$ cat src/rtl/muldiv_unit.sv
// Iterative MULT/MULTU/DIV/DIVU unit with private HI/LO registers.
// Shift-add multiply and restoring divide, one bit per cycle, followed by a sign-fix cycle.
module muldiv_unit #(
    parameter int unsigned WIDTH = 32
) (
    input  logic             clk,
    input  logic             clr,
    input  logic             start,
    input  logic [1:0]       op,
    input  logic [WIDTH-1:0] i_A,
    input  logic [WIDTH-1:0] i_B,
    input  logic             s_mthi,
    input  logic             s_mtlo,
    output logic             busy,
    output logic             done,
    output logic [WIDTH-1:0] o_hi,
    output logic [WIDTH-1:0] o_lo
);

    localparam int unsigned CntW = (WIDTH > 1) ? $clog2(WIDTH) : 1;

    typedef enum logic [1:0] {StIdle, StRun, StFix} state_e;

    state_e               state_q, state_d;
    logic [CntW-1:0]      cnt_q;
    logic                 is_div_q, neg_lo_q, neg_hi_q, div_zero_q, done_q;
    logic [WIDTH-1:0]     opnd_q, hi_q, lo_q;
    logic [2*WIDTH-1:0]   work_q;

    logic                 sign_a, sign_b, last;
    logic [WIDTH-1:0]     abs_a, abs_b;
    logic [WIDTH:0]       mul_sum, div_shift, div_diff;
    logic                 div_ge;
    logic [2*WIDTH-1:0]   mul_next, div_next, prod;
    logic [WIDTH-1:0]     quo, rem, fix_hi, fix_lo;

    assign sign_a = op[0] & i_A[WIDTH-1];
    assign sign_b = op[0] & i_B[WIDTH-1];
    assign abs_a  = sign_a ? -i_A : i_A;
    assign abs_b  = sign_b ? -i_B : i_B;
    assign last   = (cnt_q == CntW'(WIDTH - 1));

    // Multiply: work = {partial sum, remaining multiplier bits}; divide: work = {remainder, dividend/quotient}.
    always_comb begin
        mul_sum   = {1'b0, work_q[2*WIDTH-1:WIDTH]} + (work_q[0] ? {1'b0, opnd_q} : '0);
        mul_next  = {mul_sum, work_q[WIDTH-1:1]};
        div_shift = {work_q[2*WIDTH-1:WIDTH], work_q[WIDTH-1]};
        div_ge    = (div_shift >= {1'b0, opnd_q});
        div_diff  = div_shift - {1'b0, opnd_q};
        div_next  = {(div_ge ? div_diff[WIDTH-1:0] : div_shift[WIDTH-1:0]),
                     work_q[WIDTH-2:0], div_ge};
    end

    always_comb begin
        prod = neg_lo_q ? -work_q : work_q;
        quo  = work_q[WIDTH-1:0];
        rem  = work_q[2*WIDTH-1:WIDTH];
        if (is_div_q) begin
            fix_lo = div_zero_q ? '1 : (neg_lo_q ? -quo : quo);
            fix_hi = neg_hi_q ? -rem : rem;
        end else begin
            fix_lo = prod[WIDTH-1:0];
            fix_hi = prod[2*WIDTH-1:WIDTH];
        end
    end

    always_ff @(posedge clk or negedge clr) begin
        if (!clr) begin
            state_q <= StIdle;
        end else begin
            state_q <= state_d;
        end
    end

    always_comb begin
        state_d = state_q;
        unique case (state_q)
            StIdle:  if (start) state_d = StRun;
            StRun:   if (last) state_d = StFix;
            StFix:   state_d = StIdle;
            default: state_d = StIdle;
        endcase
    end

    always_comb begin
        busy = (state_q != StIdle);
        done = done_q;
        o_hi = hi_q;
        o_lo = lo_q;
    end

    always_ff @(posedge clk or negedge clr) begin
        if (!clr) begin
            cnt_q      <= '0;
            is_div_q   <= 1'b0;
            neg_lo_q   <= 1'b0;
            neg_hi_q   <= 1'b0;
            div_zero_q <= 1'b0;
            done_q     <= 1'b0;
            opnd_q     <= '0;
            work_q     <= '0;
            hi_q       <= '0;
            lo_q       <= '0;
        end else begin
            done_q <= 1'b0;
            unique case (state_q)
                StIdle: begin
                    if (start) begin
                        cnt_q      <= '0;
                        is_div_q   <= op[1];
                        div_zero_q <= (i_B == '0);
                        opnd_q     <= op[1] ? abs_b : abs_a;
                        work_q     <= {{WIDTH{1'b0}}, (op[1] ? abs_a : abs_b)};
                        // Zero divisor keeps the quotient unsigned so LO stays all ones.
                        neg_lo_q   <= (sign_a ^ sign_b) & ~(op[1] & (i_B == '0));
                        neg_hi_q   <= op[1] ? sign_a : (sign_a ^ sign_b);
                    end else begin
                        if (s_mthi) hi_q <= i_A;
                        if (s_mtlo) lo_q <= i_A;
                    end
                end
                StRun: begin
                    cnt_q  <= cnt_q + CntW'(1);
                    work_q <= is_div_q ? div_next : mul_next;
                end
                StFix: begin
                    hi_q   <= fix_hi;
                    lo_q   <= fix_lo;
                    done_q <= 1'b1;
                end
                default: ;
            endcase
        end
    end

endmodule

$ cat config.mk
export PLATFORM = asap7
export DESIGN_NAME = muldiv_unit
export DESIGN_NICKNAME = d
export VERILOG_FILES = /design/src/rtl/muldiv_unit.sv
export SDC_FILE = /design/constraint.sdc
export NUM_CORES = 1
export LEC_CHECK = 0
export BUFFER_PORTS_ARGS = -buffer_cell BUFx2_ASAP7_75t_R
export CORE_MARGIN = 1
export CORE_UTILIZATION = 65
export CORNER = BC
export DETAILED_ROUTE_END_ITERATION = 8
export PLACE_DENSITY = 0.85
export SYNTH_ARGS = -nofsm -noshare
export SYNTH_HDL_FRONTEND = slang
export SYNTH_SLANG_ARGS = --single-unit
$ cat constraint.sdc
# times in ps, capacitances in fF
create_clock -name clk -period 1067 [get_ports clk]
set_input_delay 213.4 -clock clk [delete_from_list [all_inputs] [get_ports clk]]
set_output_delay 213.4 -clock clk [all_outputs]
set_load 5 [all_outputs]
$ cat asap7_excerpts/config.mk
# Some lines of asap7/config.mk
# A value set with ?= is a default, which the design's own settings replace.
export DONT_USE_CELLS          = *x1p*_ASAP7* *xp*_ASAP7*
export DONT_USE_CELLS          += SDF* ICG*
export PLACE_DENSITY ?= 0.60
export MIN_ROUTING_LAYER       ?= M2
export MIN_CLK_ROUTING_LAYER   ?= M4
export MAX_ROUTING_LAYER       ?= M7
$ cat asap7_excerpts/tech.lef
# Some lines of asap7/lef/asap7_tech_1x_201209.lef
LAYER M2
  TYPE ROUTING ;
  DIRECTION HORIZONTAL ;
  WIDTH 0.018 ;
  PITCH 0.045 0.036 ;
END M2
LAYER M3
  TYPE ROUTING ;
  DIRECTION VERTICAL ;
  PITCH 0.036 ;
  WIDTH 0.018 ;
END M3
LAYER M4
  TYPE ROUTING ;
  DIRECTION HORIZONTAL ;
  PITCH 0.048 ;
  WIDTH 0.024 ;
END M4
LAYER M5
  TYPE ROUTING ;
  DIRECTION VERTICAL ;
  PITCH 0.048 ;
  WIDTH 0.024 ;
END M5
LAYER M6
  TYPE ROUTING ;
  DIRECTION HORIZONTAL ;
  PITCH 0.064 ;
  WIDTH 0.032 ;
END M6
LAYER M7
  TYPE ROUTING ;
  DIRECTION VERTICAL ;
  PITCH 0.064 ;
  WIDTH 0.032 ;
  TYPE ROUTING ;
  DIRECTION VERTICAL ;
END M7
# Some lines of asap7/lef/asap7sc7p5t_28_R_1x_220121a.lef
SITE asap7sc7p5t
  CLASS CORE ;
  SIZE 0.054 BY 0.270 ;
END asap7sc7p5t
$ cat asap7_excerpts/setRC.tcl
# Some lines of asap7/setRC.tcl
# Resistance in kohm and capacitance in fF, per um of wire. Final timing uses extracted values instead.
set_layer_rc -layer M2 -resistance 4.62311E-02 -capacitance 1.84542E-01
set_layer_rc -layer M3 -resistance 3.63251E-02 -capacitance 1.53955E-01
set_layer_rc -layer M4 -resistance 2.03083E-02 -capacitance 1.89434E-01
set_layer_rc -layer M5 -resistance 1.93005E-02 -capacitance 1.71593E-01
set_layer_rc -layer M6 -resistance 1.18619E-02 -capacitance 1.76146E-01
set_layer_rc -layer M7 -resistance 1.25311E-02 -capacitance 1.47030E-01
set_wire_rc -signal -resistance 3.23151E-02 -capacitance 1.73323E-01
set_wire_rc -clock -resistance 5.13971E-02 -capacitance 1.44549E-01
$ cat asap7_excerpts/cells.lib
/* Parts of the Liberty data used for synthesis and timing (excerpt, values as in the source).
   Cells: for some kinds of gate, the type with the most instances after synthesis (run 1). It also
   covers part of the worst setup path after layout (run 1). Some of that path's arcs have their
   delay table, with only the index points near the path's slews and loads. Of an arc's conditions,
   only those that set its delay on the path are kept. All files have the units and conditions of
   the first. Everything else is left out. */
/* asap7/lib/NLDM/asap7sc7p5t_AO_RVT_FF_nldm_211120.lib.gz */
library (asap7sc7p5t_AO_RVT_FF_nldm_211120) {
  delay_model : table_lookup;
  capacitive_load_unit (1,ff);
  leakage_power_unit : "1pW";
  time_unit : "1ps";
  voltage_unit : "1V";
  input_threshold_pct_fall : 50;
  input_threshold_pct_rise : 50;
  nom_temperature : 0;
  nom_voltage : 0.77;
  output_threshold_pct_fall : 50;
  output_threshold_pct_rise : 50;
  slew_lower_threshold_pct_fall : 10;
  slew_lower_threshold_pct_rise : 10;
  slew_upper_threshold_pct_fall : 90;
  slew_upper_threshold_pct_rise : 90;
  operating_conditions (PVT_0P77V_0C) {
    process : 1;
    temperature : 0;
    voltage : 0.77;
  }
  lu_table_template (delay_template_7x7_x1) {
    variable_1 : input_net_transition;
    variable_2 : total_output_net_capacitance;
  }
  cell (AO221x1_ASAP7_75t_R) {
    area : 0.1458;
    pin (Y) {
      direction : output;
      function : "(A1 * A2) + (B1 * B2) + (C)";
      max_capacitance : 46.08;
      timing () {
        related_pin : "B1";
        timing_sense : positive_unate;
        timing_type : combinational;
        when : "(A1 * !A2 * B2 * !C)";
        cell_rise (delay_template_7x7_x1) {
          index_1 ("5, 10, 20, 40");
          index_2 ("0.72, 1.44, 2.88, 5.76");
          values ( \
            "16.9394, 19.5447, 24.0049, 31.9737", \
            "18.2913, 20.8882, 25.3343, 33.3167", \
            "21.0983, 23.6875, 28.1323, 36.1227", \
            "25.1362, 27.7753, 32.3348, 40.4466" \
          );
        }
      }
    }
    pin (A1) {
      direction : input;
      capacitance : 0.524398;
    }
    pin (A2) {
      direction : input;
      capacitance : 0.490212;
    }
    pin (B1) {
      direction : input;
      capacitance : 0.570435;
    }
    pin (B2) {
      direction : input;
      capacitance : 0.537586;
    }
    pin (C) {
      direction : input;
      capacitance : 0.534412;
    }
  }
}
/* asap7/lib/NLDM/asap7sc7p5t_INVBUF_RVT_FF_nldm_220122.lib.gz */
library (asap7sc7p5t_INVBUF_RVT_FF_nldm_211120) {
  lu_table_template (delay_template_7x7_x1) {
    variable_1 : input_net_transition;
    variable_2 : total_output_net_capacitance;
  }
  cell (BUFx2_ASAP7_75t_R) {
    area : 0.0729;
    leakage_power () {
      value : 86.9786;
    }
    pin (Y) {
      direction : output;
      function : "A";
      max_capacitance : 92.16;
    }
    pin (A) {
      direction : input;
      capacitance : 0.577042;
    }
  }
  cell (BUFx6f_ASAP7_75t_R) {
    area : 0.1458;
    pin (Y) {
      direction : output;
      function : "A";
      max_capacitance : 184.32;
      timing () {
        related_pin : "A";
        timing_sense : positive_unate;
        timing_type : combinational;
        cell_rise (delay_template_7x7_x1) {
          index_1 ("40, 80");
          index_2 ("92.16, 184.32");
          values ( \
            "60.216, 101.649", \
            "64.9119, 106.453" \
          );
        }
      }
    }
    pin (A) {
      direction : input;
      capacitance : 1.33316;
    }
  }
  cell (INVx1_ASAP7_75t_R) {
    area : 0.04374;
    leakage_power () {
      value : 32.6162;
    }
    pin (Y) {
      direction : output;
      function : "!A";
      max_capacitance : 46.08;
      timing () {
        related_pin : "A";
        timing_sense : negative_unate;
        timing_type : combinational;
        cell_fall (delay_template_7x7_x1) {
          index_1 ("80, 160, 320");
          index_2 ("11.52, 23.04");
          values ( \
            "53.035, 80.1167", \
            "69.4384, 104.651", \
            "90.5531, 137.12" \
          );
        }
      }
    }
    pin (A) {
      direction : input;
      capacitance : 0.683716;
    }
  }
}
/* asap7/lib/NLDM/asap7sc7p5t_OA_RVT_FF_nldm_211120.lib.gz */
library (asap7sc7p5t_OA_RVT_FF_nldm_211120) {
  lu_table_template (delay_template_7x7_x1) {
    variable_1 : input_net_transition;
    variable_2 : total_output_net_capacitance;
  }
  cell (OA21x2_ASAP7_75t_R) {
    area : 0.10206;
    pin (Y) {
      direction : output;
      function : "(A1 * B) + (A2 * B)";
      max_capacitance : 92.16;
      timing () {
        related_pin : "A1";
        timing_sense : positive_unate;
        timing_type : combinational;
        cell_rise (delay_template_7x7_x1) {
          index_1 ("20, 40, 80");
          index_2 ("2.88, 5.76, 11.52");
          values ( \
            "22.6091, 26.9702, 34.9336", \
            "26.8158, 31.2289, 39.2793", \
            "32.3504, 36.7253, 44.8101" \
          );
        }
      }
    }
    pin (A1) {
      direction : input;
      capacitance : 0.618357;
    }
    pin (A2) {
      direction : input;
      capacitance : 0.64849;
    }
    pin (B) {
      direction : input;
      capacitance : 0.636321;
    }
  }
}
/* asap7/lib/NLDM/asap7sc7p5t_SIMPLE_RVT_FF_nldm_211120.lib.gz */
library (asap7sc7p5t_SIMPLE_RVT_FF_nldm_250407) {
  lu_table_template (delay_template_7x7) {
    variable_1 : input_net_transition;
    variable_2 : total_output_net_capacitance;
  }
  cell (NAND2x1_ASAP7_75t_R) {
    area : 0.08748;
    cell_leakage_power : 73.0228;
    leakage_power () {
      value : 73.0228;
    }
    pin (Y) {
      direction : output;
      function : "(!A) + (!B)";
      max_capacitance : 46.08;
    }
    pin (A) {
      direction : input;
      capacitance : 1.07898;
    }
    pin (B) {
      direction : input;
      capacitance : 1.08055;
    }
  }
  cell (OR3x1_ASAP7_75t_R) {
    area : 0.08748;
    pin (Y) {
      direction : output;
      function : "(A) + (B) + (C)";
      max_capacitance : 46.08;
      timing () {
        related_pin : "C";
        timing_sense : positive_unate;
        timing_type : combinational;
        cell_fall (delay_template_7x7) {
          index_1 ("5, 10");
          index_2 ("1.44, 2.88, 5.76");
          values ( \
            "22.3152, 26.5745, 33.9556", \
            "23.1986, 27.4568, 34.8433" \
          );
        }
      }
    }
    pin (A) {
      direction : input;
      capacitance : 0.653695;
    }
    pin (B) {
      direction : input;
      capacitance : 0.613187;
    }
    pin (C) {
      direction : input;
      capacitance : 0.646268;
    }
  }
  cell (XNOR2x2_ASAP7_75t_R) {
    area : 0.16038;
    cell_leakage_power : 154.365;
    leakage_power () {
      value : 154.365;
    }
    pin (Y) {
      direction : output;
      function : "(A * B) + (!A * !B)";
      max_capacitance : 92.16;
    }
    pin (A) {
      direction : input;
      capacitance : 1.08224;
    }
    pin (B) {
      direction : input;
      capacitance : 1.01434;
    }
  }
  cell (XOR2x2_ASAP7_75t_R) {
    area : 0.16038;
    pin (Y) {
      direction : output;
      function : "(A * !B) + (!A * B)";
      max_capacitance : 92.16;
      timing () {
        related_pin : "B";
        timing_sense : non_unate;
        timing_type : combinational;
        cell_rise (delay_template_7x7) {
          index_1 ("5, 10, 20, 40");
          index_2 ("1.44, 2.88");
          values ( \
            "23.7563, 26.3745", \
            "25.3921, 28.0178", \
            "28.3523, 30.9757", \
            "32.7811, 35.3928" \
          );
        }
      }
    }
    pin (A) {
      direction : input;
      capacitance : 0.995826;
    }
    pin (B) {
      direction : input;
      capacitance : 1.08174;
    }
  }
}
/* asap7/lib/NLDM/asap7sc7p5t_SEQ_RVT_FF_nldm_220123.lib */
library (asap7sc7p5t_SEQ_RVT_FF_nldm_220123) {
  lu_table_template (delay_template_7x7) {
    variable_1 : input_net_transition;
    variable_2 : total_output_net_capacitance;
  }
  cell (DFFASRHQNx1_ASAP7_75t_R) {
    area : 0.37908;
    pin (QN) {
      direction : output;
      function : "IQN";
      max_capacitance : 46.08;
      timing () {
        related_pin : "CLK";
        timing_sense : non_unate;
        timing_type : rising_edge;
        cell_rise (delay_template_7x7) {
          index_1 ("10, 20, 40");
          index_2 ("5.76, 11.52, 23.04");
          values ( \
            "57.5094, 74.0094, 104.727", \
            "60.2201, 76.7139, 107.432", \
            "64.1477, 80.6348, 111.372" \
          );
        }
      }
    }
    pin (CLK) {
      direction : input;
      capacitance : 0.503152;
    }
    pin (D) {
      direction : input;
      capacitance : 0.623429;
    }
    pin (RESETN) {
      direction : input;
      capacitance : 0.802909;
    }
    pin (SETN) {
      direction : input;
      capacitance : 1.16446;
    }
    ff (IQN,IQNN) {
      clear : "!SETN";
      clocked_on : "CLK";
      next_state : "!D";
      preset : "!RESETN";
    }
  }
}
# After elaboration in Yosys (flattened, before gate mapping)
# Index checks and enable logic that the tools add are counted.
[op_classes]
add_sub_neg = 8
multipliers = 0
div = 0
magnitude_cmp = 1
eq_ne = 8
shift = 0
muxes = 28
n_bitwise = 6
reduce_logical = 10
[op_table]
columns = ["op", "n"]
rows = [
  ["$mux W32", 15],
  ["$mux W64", 3],
  ["$neg A32 Y32", 4],
  ["$pmux W32 S2", 2],
  ["$pmux W64 S2", 1],
  ["$neg A64 Y64", 1],
  ["$add A32 B32 Y33", 1],
  ["$ge A33 B32 Y1", 1],
  ["$logic_not A32 Y1", 1],
  ["$sub A32 B32 Y32", 1],
  ["$ne A2 B2 Y1 const B", 5],
  ["$pmux W5 S2", 1],
  ["$reduce_and A2 Y1", 3],
  ["$reduce_and A3 Y1", 2],
  ["$reduce_bool A2 Y1", 3],
  ["$add A5 B1 Y5 const B", 1],
  ["$eq A5 B5 Y1 const B", 1],
  ["$mux W5", 1],
  ["$and A1 B1 Y1", 4],
  ["$mux W2", 2],
  ["$pmux W2 S2", 1],
  ["$eq A2 B1 Y1 const B", 1],
  ["$eq A2 B2 Y1 const B", 1],
  ["$logic_not A2 Y1", 1],
  ["other kinds (3)", 4],
]
[word_totals]
ff_bits = 172
latch_bits = 0
ram_bits = 0
romBits = 0
output_inout_bits = 66
mem_count = 0

# Logic depth before layout (Yosys ltp)
# Gate-level depths: netlist (run 1).
[depth]
ltp_word = 5
mapped_depth = 19

# Worst setup path after synthesis (run 1)
# Ideal clock, no wire load.
[synth_timing]
path_type = "input-to-reg"
start = "in i_A[0]"
end = "reg work_q[29]"
arrival_ps = 471.2
required_time_ps = 1051.4
path_slack_ps = 580.1
path_stages = 11
n_path_buf = 1
path_cell_list = "BUFx6f > OR5x1 > OR5x1 > OR4x1 > OR4x1 > OR3x1 > NAND2x1 > XNOR2x1 > NOR2x1 > AO221x1 > AOI22x1"
[synth_via]
elab_chain_cells = 5
[synth_rtl]
columns = ["element", "line_no", "source"]
rows = [
  ["start, declared", "10", "input logic [WIDTH-1:0] i_A,"],
  ["$neg A32 Y32", "39", "assign abs_a = sign_a ? -i_A : i_A;"],
  ["$mux W32", "39", ""],
  ["$mux W32", "113", "work_q <= {{WIDTH{1'b0}}, (op[1] ? abs_a : abs_b)};"],
  ["$mux W64", "108", "if (start) begin"],
  ["$pmux W64 S2", "106", "unique case (state_q)"],
  ["end signal, assigned", "113", ""],
  ["end signal, assigned", "124", "work_q <= is_div_q ? div_next : mul_next;"],
  ["end, declared", "28", "logic [2*WIDTH-1:0] work_q;"],
]
# Every way passes these cells. The select of a mux whose other input is x is not followed.
# A chain may end at the register's enable or synchronous reset.

# Worst setup path after layout (run 1)
[layout_timing]
start = "reg work_q[0]"
end = "reg work_q[59]"
[layout_via]
elab_chain_cells = 4
[layout_rtl]
columns = ["element", "line_no", "source"]
rows = [
  ["$mux W32", "45", "mul_sum = {1'b0, work_q[2*WIDTH-1:WIDTH]} + (work_q[0] ? {1'b0, opnd_q} : '0);"],
  ["$add A32 B32 Y33", "45", ""],
  ["$mux W64", "124", ""],
  ["$pmux W64 S2", "106", ""],
]
# Every way passes these cells.

# The excerpt's cells in the synthesized netlist (run 1)
[synth_cell_usage]
columns = ["cell", "n", "total_area_um2"]
rows = [
  ["XNOR2x2", 214, 34.321],
  ["BUFx2", 178, 12.976],
  ["INVx1", 175, 7.654],
  ["NAND2x1", 174, 15.222],
  ["DFFASRHQNx1", 172, 65.202],
  ["OA21x2", 172, 17.554],
  ["OR3x1", 107, 9.360],
  ["AO221x1", 47, 6.853],
  ["XOR2x2", 38, 6.094],
  ["BUFx6f", 2, 0.292],
  ["other types (36)", 988, 104.334],
  ["total", 2267, 279.863],
]

# Slew, load and delay along the final worst setup path (run 1)
# Loads are pin plus wire capacitance. Wire resistance can move a delay away from a plain table lookup.
[layout_path_start]
path_type = "reg-to-reg"
launch_clock_arrival_ps = 69.2
[layout_arcs]
columns = ["cell", "pins", "edge_in_out", "wire_delay_in_ps", "input_slew_ps", "fanout", "load_cap_fF", "cell_delay_ps", "t_out_ps"]
rows = [
  ["DFFASRHQNx1", "CLK -> QN", "rise -> rise", 0.0, 14.6, 6, 5.94, 58.9, 128.1],
  ["BUFx6f", "A -> Y", "rise -> rise", 0.7, 45.9, 101, 102.15, 32.3, 161.0],
  ["INVx1", "A -> Y", "rise -> fall", 68.7, 240.9, 15, 18.37, 101.8, 331.5],
  ["OA21x2", "B -> Y", "fall -> fall", 3.1, 151.5, 1, 0.91, 34.9, 369.6],
  ["OR3x1", "C -> Y", "fall -> fall", 0.1, 9.6, 2, 1.48, 23.2, 392.9],
  ["AND2x2", "A -> Y", "fall -> fall", 0.1, 14.2, 3, 3.16, 20.4, 413.4],
  ["AOI211x1", "C -> Y", "fall -> rise", 0.2, 11.7, 2, 2.58, 17.5, 431.1],
  ["OA21x2", "A1 -> Y", "rise -> rise", 0.5, 31.1, 3, 3.64, 25.8, 457.4],
  ["AO21x1", "A2 -> Y", "rise -> rise", 0.8, 16.1, 2, 3.43, 22.7, 480.8],
  ["AO221x1", "B1 -> Y", "rise -> rise", 0.4, 24.3, 1, 1.48, 24.6, 505.8],
  ["XOR2x2", "B -> Y", "rise -> rise", 0.2, 14.7, 1, 0.72, 25.5, 531.4],
  ["AO221x1", "B1 -> Y", "rise -> rise", 0.1, 6.8, 1, 0.68, 17.3, 548.8],
]
[layout_capture]
arrival_ps = 548.8
required_time_ps = 1122.0
path_slack_ps = 573.2

==> results.txt, run 1 <==
outcome = complete, but fails checks
failing checks = slew limit
arrival time at the worst endpoint = 549 ps
critical path class = reg -> reg
WHS = 40.4 ps
GPL Wtd Cong = 0.650
CP delay by family, top = compound AO/OA/AOI/OAI gates
Root Buffer = BUFx4
WP buf/inv = 2
worst hold path class = reg -> reg
reg2reg start = work_q[0]$_DFFE_PN0P_
Setup violations, final = 0
Worst EP required = 1122 ps
critical-path cell list = BUFx6f, INVx1, OA21x2, OR3x1, AND2x2, AOI211x1, OA21x2, AO21x1, AO221x1, XOR2x2, AO221x1
Avg Cell Area, Syn = 0.123 µm²
Congestion Overflow GR = 0
layout cell share with drive strength beyond 1 = 0.419
clk slew on worst S/H paths = 16 ps
Leak = 181 nW
CTS H-Tree Depth = 4
DRC Markers = 0
CP max-delay cell = INVx1
Primary FF master, synth = DFFASRHQNx1
Total GRT Usage = 0.172
via/cell ratio = 9.02
Hold Buf Count CTS = 0
PnR Total Power = 0.00366 W
Worst path max stage delay = 102 ps
1st-pass router iterations = 4
TritonCTS Buffers = 17
Gate Count Post-Synth = 2267
number of diodes = 0
CP max FO = 101
area leader, netlist = DFFASRHQNx1
Yosys reg bits = 172
Die Width = 22.7 µm
min cycle time layout = 494 ps
CP startpoint kind = flop
post-synthesis sequential area ratio = 0.233
post-CTS sizing = 0
Pwr per Cell Area = 12400 nW/µm²
Ports = 137
Final Hold Vio Count = 0
final wirelength = 7.43 mm
starting DRC count in detailed routing = 891
postcts setup bufs = 0
largest net degree at the start of global routing = 113
period utilization = 0.463
Rel. slew slack = -0.0248
IO Port Bufs = 136
share of the synthesized area in the top cell type = 0.233
CTS tree = built
RSZ-0062 raised after global routing = false
setup TNS = 0 ps
num rows = 76
max_cap viols = 0
die area = 518 µm²
Worst R2R Path Depth = 11
first-pass GRT wire length = 11.1 mm
Die H = 22.7 µm
area delta synth->final = 5.52%
count of unique library cells instantiated by Yosys = 46
Synth Warn # = 1
Layout Nets = 2483
Async SR Flop Fraction = 1.00
FMAX = 2.03 GHz
crit end category = flop
RR Endpoint = work_q[59]$_DFFE_PN0P_
most common cell after layout, fill and taps aside = XNOR2x2
post-synth design cell area = 280 µm²
Initial Util = 0.659
WP depth = 11
most frequent cells in the layout = XNOR2x2 (214), NAND2x1 (174), INVx1 (173), AO21x1 (173)
worst setup path endpoint = work_q[59]$_DFFE_PN0P_
core area = 424 µm²
crit path launch = work_q[0]$_DFFE_PN0P_
R2R Setup Slk = 573 ps
post-detailed-route count of antenna-violating nets = 0
vias in the first global route = 20.0k
Peak supply drop = 4210 µV
Bufs on Longest Clock Path = 2
DP Wirelength = 5.54 mm
post-DR wirelength/cell = 2.89 µm
Num Clock Sinks = 172
Clock Latency Late Sink = 73 ps
setup skew after layout = 8.15 ps
synth top area cells = DFFASRHQNx1 (23%), XNOR2x2 (12%), OA21x2 (6.3%)
Slew @ Worst Pin = 328 ps
routed via count = 23.2k
fin. max-slew vios = 14
==> state kept, by name, summed over array words and instances (netlist names) <==
| register | cells |
|---|---|
| work_q | 64 |
| o_hi | 32 |
| o_lo | 32 |
| opnd_q | 32 |
| cnt_q | 5 |
| state_q | 2 |
| div_zero_q | 1 |
| done | 1 |
| is_div_q | 1 |
| neg_hi_q | 1 |
| neg_lo_q | 1 |
==> metrics by stage <==
stage	cell area, µm²	std cells	setup slack [ps]	util
6_report	295	2575	573	0.696
5_1_grt	295	2575	575	0.696
4_1_cts	295	2574	616	0.695
3_5_place_dp	288	2542	545	0.679
3_3_place_gp	288	2542	548	0.679
2_1_floorplan	287	2438	580	-
==> worst min path at each step <==
stage | from | cells past startpoint | end
5_1_grt | div_zero_q$_DFFE_PN0P_ | 1 | div_zero_q$_DFFE_PN0P_
4_1_cts | div_zero_q$_DFFE_PN0P_ | 1 | div_zero_q$_DFFE_PN0P_
6_report | div_zero_q$_DFFE_PN0P_ | 1 | div_zero_q$_DFFE_PN0P_
2_1_floorplan | div_zero_q$_DFFE_PN0P_ | 1 | div_zero_q$_DFFE_PN0P_
3_3_place_gp | div_zero_q$_DFFE_PN0P_ | 1 | div_zero_q$_DFFE_PN0P_
3_5_place_dp | div_zero_q$_DFFE_PN0P_ | 1 | div_zero_q$_DFFE_PN0P_
==> cell families after synthesis <==
logic type	share of synthesized area
XOR/XNOR	0.148
adder cells (fa/ha/maj)	0.0183
other	0.000156
AND/OR/NAND/NOR	0.233
buffers and inverters	0.0796
AO/OA/AOI/OAI	0.288
flip-flops	0.233
==> layout make-up <==
class | count | area [µm²]
inverters | 176 | 7.74
fillers | 2173 | 129
clock inverters | 14 | 3.27
repair buffers | 147 | 11.2
well taps | 152 | 4.43
clock buffers | 18 | 3.54
multi-input cells | 1724 | 192
tie cells | 172 | 7.52
flip-flops and latches | 172 | 65.2
==> Yosys cell counts, types with 57 or more instances <==
master and number:
AO21x1 173, AND2x2 132, AOI21x1 57, DFFASRHQNx1 172
INVx1 175, OA211x2 139, BUFx2 178, AND3x1 71
NOR2x1 65, NAND2x1 174, OA21x2 172, XNOR2x2 214
OR3x1 107, OR2x2 63
==> layer usage <==
| metal | track usage | part of all wire | vias up | wire (µm) |
|---|---|---|---|---|
| M1 | - | - | 8075 | - |
| M2 | 0.393 | 0.30 | 12500 | 2230 |
| M3 | 0.346 | 0.49 | 2406 | 3650 |
| M4 | 0.0524 | 0.17 | 215 | 1250 |
| M5 | 0.0520 | 0.039 | 7 | 293 |
| M6 | 0 | 0.00081 | 0 | 6 |
| M7 | 0 | 0 | - | 0 |
==> report_power, final <==
part           leakage [nW]  internal, W  switching, W
sequential             20.2     0.000441      0.000280
combinational           156      0.00152       0.00119
clock                  4.73     0.000106      0.000117
total                   181      0.00207       0.00159
(Power assumes the default switching activity.)
==> inputs of run 2 (changes only) <==
- CORE_UTILIZATION: 65 -> 57
- PLACE_DENSITY: 0.85 -> 0.79
- clock period: 1067 -> 428 ps (I/O delays scaled with it)
==> results.txt, run 2 (synthesis gave the netlist of run 1 again) <==
CP max FO = 64 (was 101)
Worst EP required = 472 ps (was 1122 ps)
CP startpoint kind = flop (unchanged)
Ports = 137 (unchanged)
M3 wire len = 3.88 mm (was 3.65 mm)
fin. max-slew vios = 0 (was 14)
Worst R2R Path Depth = 11 (unchanged)
most common cell after layout, fill and taps aside = XNOR2x2 (unchanged)
number of diodes = 0 (unchanged)
Final Hold Vio Count = 0 (unchanged)
final wirelength = 7.84 mm (was 7.43 mm)
Die H = 24.2 µm (was 22.7 µm)
routed via count = 23.7k (was 23.2k)
IO Port Bufs = 136 (unchanged)
1st-pass router iterations = 5 (was 4)
RR Endpoint = work_q[56]$_DFFE_PN0P_ (was work_q[59]$_DFFE_PN0P_)
Final Util = 0.626 (was 0.696)
postcts setup bufs = 0 (unchanged)
vias in the first global route = 20.2k (was 20.0k)
post-DR wirelength/cell = 2.97 µm (was 2.89 µm)
min cycle time layout = 380 ps (was 494 ps)
Rel. slew slack = 0.0746 (was -0.0248)
Peak supply drop = 16600 µV (was 4210 µV)
Layout Nets = 2538 (was 2483)
Hold Buf Count CTS = 0 (unchanged)
FMAX = 2.63 GHz (was 2.03 GHz)
CTS tree = built (unchanged)
Initial Util = 0.579 (was 0.659)
Slew @ Worst Pin = 296 ps (was 328 ps)
Reg with most FFs = work_q (unchanged)
length of routed wiring on M2 = 2.39 mm (was 2.23 mm)
Worst path max stage delay = 61 ps (was 102 ps)
starting DRC count in detailed routing = 835 (was 891)
R2R Setup Slk = 48 ps (was 573 ps)
Bufs on Longest Clock Path = 2 (unchanged)
Clock Latency Late Sink = 68 ps (was 73 ps)
routed wl M4 = 1.28 mm (was 1.25 mm)
die area = 584 µm² (was 518 µm²)
CTS H-Tree Depth = 4 (unchanged)
max reg flops = 64 (unchanged)
outcome = completed (was complete, but fails checks)
GPL Wtd Cong = 0.662 (was 0.650)
TritonCTS Buffers = 17 (unchanged)
Root Buffer = BUFx8 (was BUFx4)
setup TNS = 0 ps (unchanged)
arrival time at the worst endpoint = 424 ps (was 549 ps)
most frequent cells in the layout = XNOR2x2 (214), NAND2x1 (174), INVx1 (173) (was XNOR2x2 (214), NAND2x1 (174), INVx1 (173), AO21x1 (173))
DP Wirelength = 5.88 mm (was 5.54 mm)
area delta synth->final = 8.01% (was 5.52%)
Congestion Overflow GR = 0 (unchanged)
Fillers = 2527 (was 2173)
crit end category = flop (unchanged)
Total GRT Usage = 0.158 (was 0.172)
CP max-delay cell = DFFASRHQNx1 (was INVx1)
Die Width = 24.2 µm (was 22.7 µm)
max_cap viols = 0 (unchanged)
Num Clock Sinks = 172 (unchanged)
cell repeated most along the worst path = OA22x2
critical path class = reg -> reg (unchanged)
Setup violations, final = 0 (unchanged)
worst hold path class = in -> async (was reg -> reg)
post-detailed-route count of antenna-violating nets = 0 (unchanged)
via/cell ratio = 8.98 (was 9.02)
period utilization = 0.887 (was 0.463)
reg2reg start = work_q[0]$_DFFE_PN0P_ (unchanged)
setup skew after layout = 12.8 ps (was 8.15 ps)
RSZ-0062 raised after global routing = false (unchanged)
DRC Markers = 0 (unchanged)
critical-path cell list = BUFx6f, AOI21x1, OR3x1, AND3x1, OR2x2, OA22x2, OA31x2, OA22x2, XNOR2x2, AO32x1, AO31x2 (was BUFx6f, INVx1, OA21x2, OR3x1, AND2x2, AOI211x1, OA21x2, AO21x1, AO221x1, XOR2x2, AO221x1)
num rows = 81 (was 76)
largest net degree at the start of global routing = 86 (was 113)
first-pass GRT wire length = 11.5 mm (was 11.1 mm)
Pwr per Cell Area = 31100 nW/µm² (was 12400 nW/µm²)
layout cell share with drive strength beyond 1 = 0.432 (was 0.419)
clk slew on worst S/H paths = 13 ps (was 16 ps)
post-CTS sizing = 0 (unchanged)
core area = 483 µm² (was 424 µm²)
Leak = 188 nW (was 181 nW)
[run 2: cell types whose count changed in the layout (fill, tap and decap cells not counted), moves of 2 or more]
cell	previous run	this run
BUFx10	16	0
BUFx16f	1	16
BUFx3	9	59
BUFx6f	2	8
CKINVDCx8	2	0
INVx3	1	3
INVx4	2	0
[run 2: how the worst max path moves through the flow]
stage               cells after the start                      to  slack, ps                  start
finish                                 11  work_q[56]$_DFFE_PN0P_         48  work_q[0]$_DFFE_PN0P_
global placement                       11  work_q[29]$_DFFE_PN0P_         41                 i_A[0]
global route                           12  work_q[57]$_DFFE_PN0P_         46  work_q[0]$_DFFE_PN0P_
CTS                                    12  work_q[61]$_DFFE_PN0P_         61  work_q[0]$_DFFE_PN0P_
detailed placement                     11  work_q[29]$_DFFE_PN0P_         39                 i_A[0]
floorplan                              19  work_q[57]$_DFFE_PN0P_        0.9  work_q[0]$_DFFE_PN0P_
[run 2: through the flow]
stage	worst slack [ps]	area (µm²)	hold slack (ps)	instances	total power, W
2_1_floorplan	0.933	288	38.1	2438	0.00776
3_3_place_gp	41.0	294	39.2	2608	0.00850
3_5_place_dp	38.6	294	39.5	2608	0.00857
4_1_cts	61.0	302	39.7	2640	0.00931
5_1_grt	46.2	302	28.5	2640	0.00963
6_report	48.2	302	28.2	2640	0.00942
[run 2: area by class of cell]
cell class                      instances  area (µm²)  share of cell area
Multi-Input combinational cell       1724         192               0.636
Sequential cell                       172        65.2               0.216
Timing Repair Buffer                  202        16.2              0.0535
Inverter                              176        7.74              0.0256
Tie cell                              172        7.52              0.0249
Clock buffer                           19        5.61              0.0186
Tap cell                              162        4.72              0.0156
Clock inverter                         13        2.95             0.00974
[run 2: worst max-delay path, delay by kind of cell (launching register included)]
family                    cells  cell delay (ps)
AOI/OAI and AO/OA             6              124
xor gates and xnor gates      1               22
buffers and inverters         1               28
DFF                           1               61
and+or+nand+nor               3               66
[run 2: report_power, final]
part | internal, W | total [W] | switching, W
Combinational | 0.00384 | 0.00718 | 0.00334
Sequential | 0.00110 | 0.00151 | 0.000412
Clock | 0.000406 | 0.000718 | 0.000313
Total | 0.00535 | 0.00942 | 0.00406
[run 2: metal layers]
layer / up-vias / GRT usage / part of all wire
M4: 266 / 0.0421 / 0.16
M6: 0 / 0 / 0.00026
M5: 4 / 0.0446 / 0.037
M3: 2465 / 0.321 / 0.49
M2: 12800 / 0.365 / 0.30
M1: 8181 / - / -
M7: - / 0 / 0
==> inputs of run 3 (changes only) <==
- CORE_UTILIZATION: 57 -> 45
- PLACE_DENSITY: 0.79 -> 0.65
==> results.txt, run 3 (synthesis gave the netlist of run 1 again) <==
Congestion Overflow GR = 0 (unchanged)
post-DR wirelength/cell = 3.13 µm (was 2.97 µm)
critical path class = reg -> reg (unchanged)
Reg with most FFs = work_q (unchanged)
DRC Markers = 0 (unchanged)
Ports = 137 (unchanged)
IO Port Bufs = 136 (unchanged)
1st-pass router iterations = 4 (was 5)
post-CTS sizing = 0 (unchanged)
period utilization = 0.920 (was 0.887)
Worst EP required = 477 ps (was 472 ps)
RSZ-0062 raised after global routing = false (unchanged)
Die Width = 26.9 µm (was 24.2 µm)
arrival time at the worst endpoint = 442 ps (was 424 ps)
DP Wirelength = 6.34 mm (was 5.88 mm)
number of diodes = 0 (unchanged)
Clock Latency Late Sink = 68 ps (about the same)
postcts setup bufs = 0 (unchanged)
outcome = completed (unchanged)
Final Util = 0.490 (was 0.626)
FMAX = 2.54 GHz (was 2.63 GHz)
starting DRC count in detailed routing = 675 (was 835)
Die H = 26.9 µm (was 24.2 µm)
most frequent cells in the layout = XNOR2x2 (214), NAND2x1 (174), INVx1 (173) (unchanged)
PnR Total Power = 0.00936 W (was 0.00942 W)
clk slew on worst S/H paths = 12 ps (was 13 ps)
CP max FO = 50 (was 64)
largest net degree at the start of global routing = 86 (unchanged)
Setup violations, final = 0 (unchanged)
first-pass GRT wire length = 11.9 mm (was 11.5 mm)
CP startpoint kind = flop (unchanged)
Final Hold Vio Count = 0 (unchanged)
Rel. slew slack = 0.418 (was 0.0746)
area delta synth->final = 8.21% (was 8.01%)
Bufs on Longest Clock Path = 2 (unchanged)
Num Clock Sinks = 172 (unchanged)
CTS H-Tree Depth = 4 (unchanged)
die area = 726 µm² (was 584 µm²)
Slew @ Worst Pin = 186 ps (was 296 ps)
Total GRT Usage = 0.133 (was 0.158)
max reg flops = 64 (unchanged)
core area = 618 µm² (was 483 µm²)
Layout Nets = 2535 (was 2538)
Hold Buf Count CTS = 0 (unchanged)
worst hold path class = in -> async (unchanged)
crit end category = flop (unchanged)
final wirelength = 8.32 mm (was 7.84 mm)
routed via count = 23.7k (about the same)
GPL Wtd Cong = 0.630 (was 0.662)
Leak = 187 nW (was 188 nW)
setup skew after layout = 10.2 ps (was 12.8 ps)
min cycle time layout = 394 ps (was 380 ps)
layout cell share with drive strength beyond 1 = 0.432 (about the same)
setup TNS = 0 ps (unchanged)
vias in the first global route = 19.7k (was 20.2k)
max_cap viols = 0 (unchanged)
post-detailed-route count of antenna-violating nets = 0 (unchanged)
WHS = 30.6 ps (was 28.2 ps)
Root Buffer = BUFx8 (unchanged)
TritonCTS Buffers = 17 (unchanged)
Layout Cells excl Fill = 2659 (was 2640)
num rows = 92 (was 81)
Pwr per Cell Area = 30900 nW/µm² (was 31100 nW/µm²)
Initial Util = 0.453 (was 0.579)
fin. max-slew vios = 0 (unchanged)
most common cell after layout, fill and taps aside = XNOR2x2 (unchanged)
Peak supply drop = 8950 µV (was 16600 µV)
via/cell ratio = 8.91 (was 8.98)
Cells after DPL = 2627 (was 2608)
CTS tree = built (unchanged)
## run 3: final cells by class
type | count | area (µm²)
Tie cell | 172 | 7.52
Fill cell | 3216 | 316
Clock inverter | 13 | 3.11
Clock buffer | 19 | 5.72
Inverter | 176 | 7.74
Sequential cell | 172 | 65.2
Timing Repair Buffer | 199 | 15.8
Tap cell | 184 | 5.37
Multi-Input combinational cell | 1724 | 192
## run 3: per-stage QoR
stage,area (µm²),setup WS (ps)
floorplan,288,0.933
global placement,294,38.2
detailed placement,294,35.5
CTS,303,60.1
global route,303,37.7
finish,303,34.4
## run 3: final timing paths
check / from / endpoint / slack [ps] / cells past startpoint
worst min register to register: div_zero_q$_DFFE_PN0P_ / div_zero_q$_DFFE_PN0P_ / 41 / 1
worst max-delay path: work_q[0]$_DFFE_PN0P_ / work_q[59]$_DFFE_PN0P_ / 34 / 11
worst max register to register: work_q[0]$_DFFE_PN0P_ / work_q[59]$_DFFE_PN0P_ / 34 / 11
min in group clk: i_A[3] / o_lo[3]$_DFFE_PN0P_ / 40 / 2
max in group asynchronous: clr / o_lo[6]$_DFFE_PN0P_ / 287 / 2
worst min-delay path: clr / work_q[45]$_DFFE_PN0P_ / 31 / 1
## run 3: layer usage
layer | GRT usage | wire, µm | vias up
M1 | - | - | 8178
M2 | 0.309 | 2920 | 13300
M3 | 0.265 | 4030 | 1976
M4 | 0.0446 | 1100 | 219
M5 | 0.0326 | 262 | 4
M6 | 0 | 1 | 0
M7 | 0 | 0 | -
## run 3: power breakdown
part | switching, W | internal, W | total, W
Sequential | 0.000470 | 0.00110 | 0.00157
Clock | 0.000317 | 0.000411 | 0.000728
Combinational | 0.00324 | 0.00383 | 0.00707
Total | 0.00402 | 0.00534 | 0.00936
## run 3: worst max-delay path, stage by stage (launching register included)
cell and delay, ps:
DFFASRHQNx1 61, BUFx6f 30, INVx1 50, OA21x2 26, OR3x1 22, AND2x2 21
AOI211x1 21, OA21x2 27, AO21x1 20, AO221x1 24, XOR2x2 26, AO221x1 17
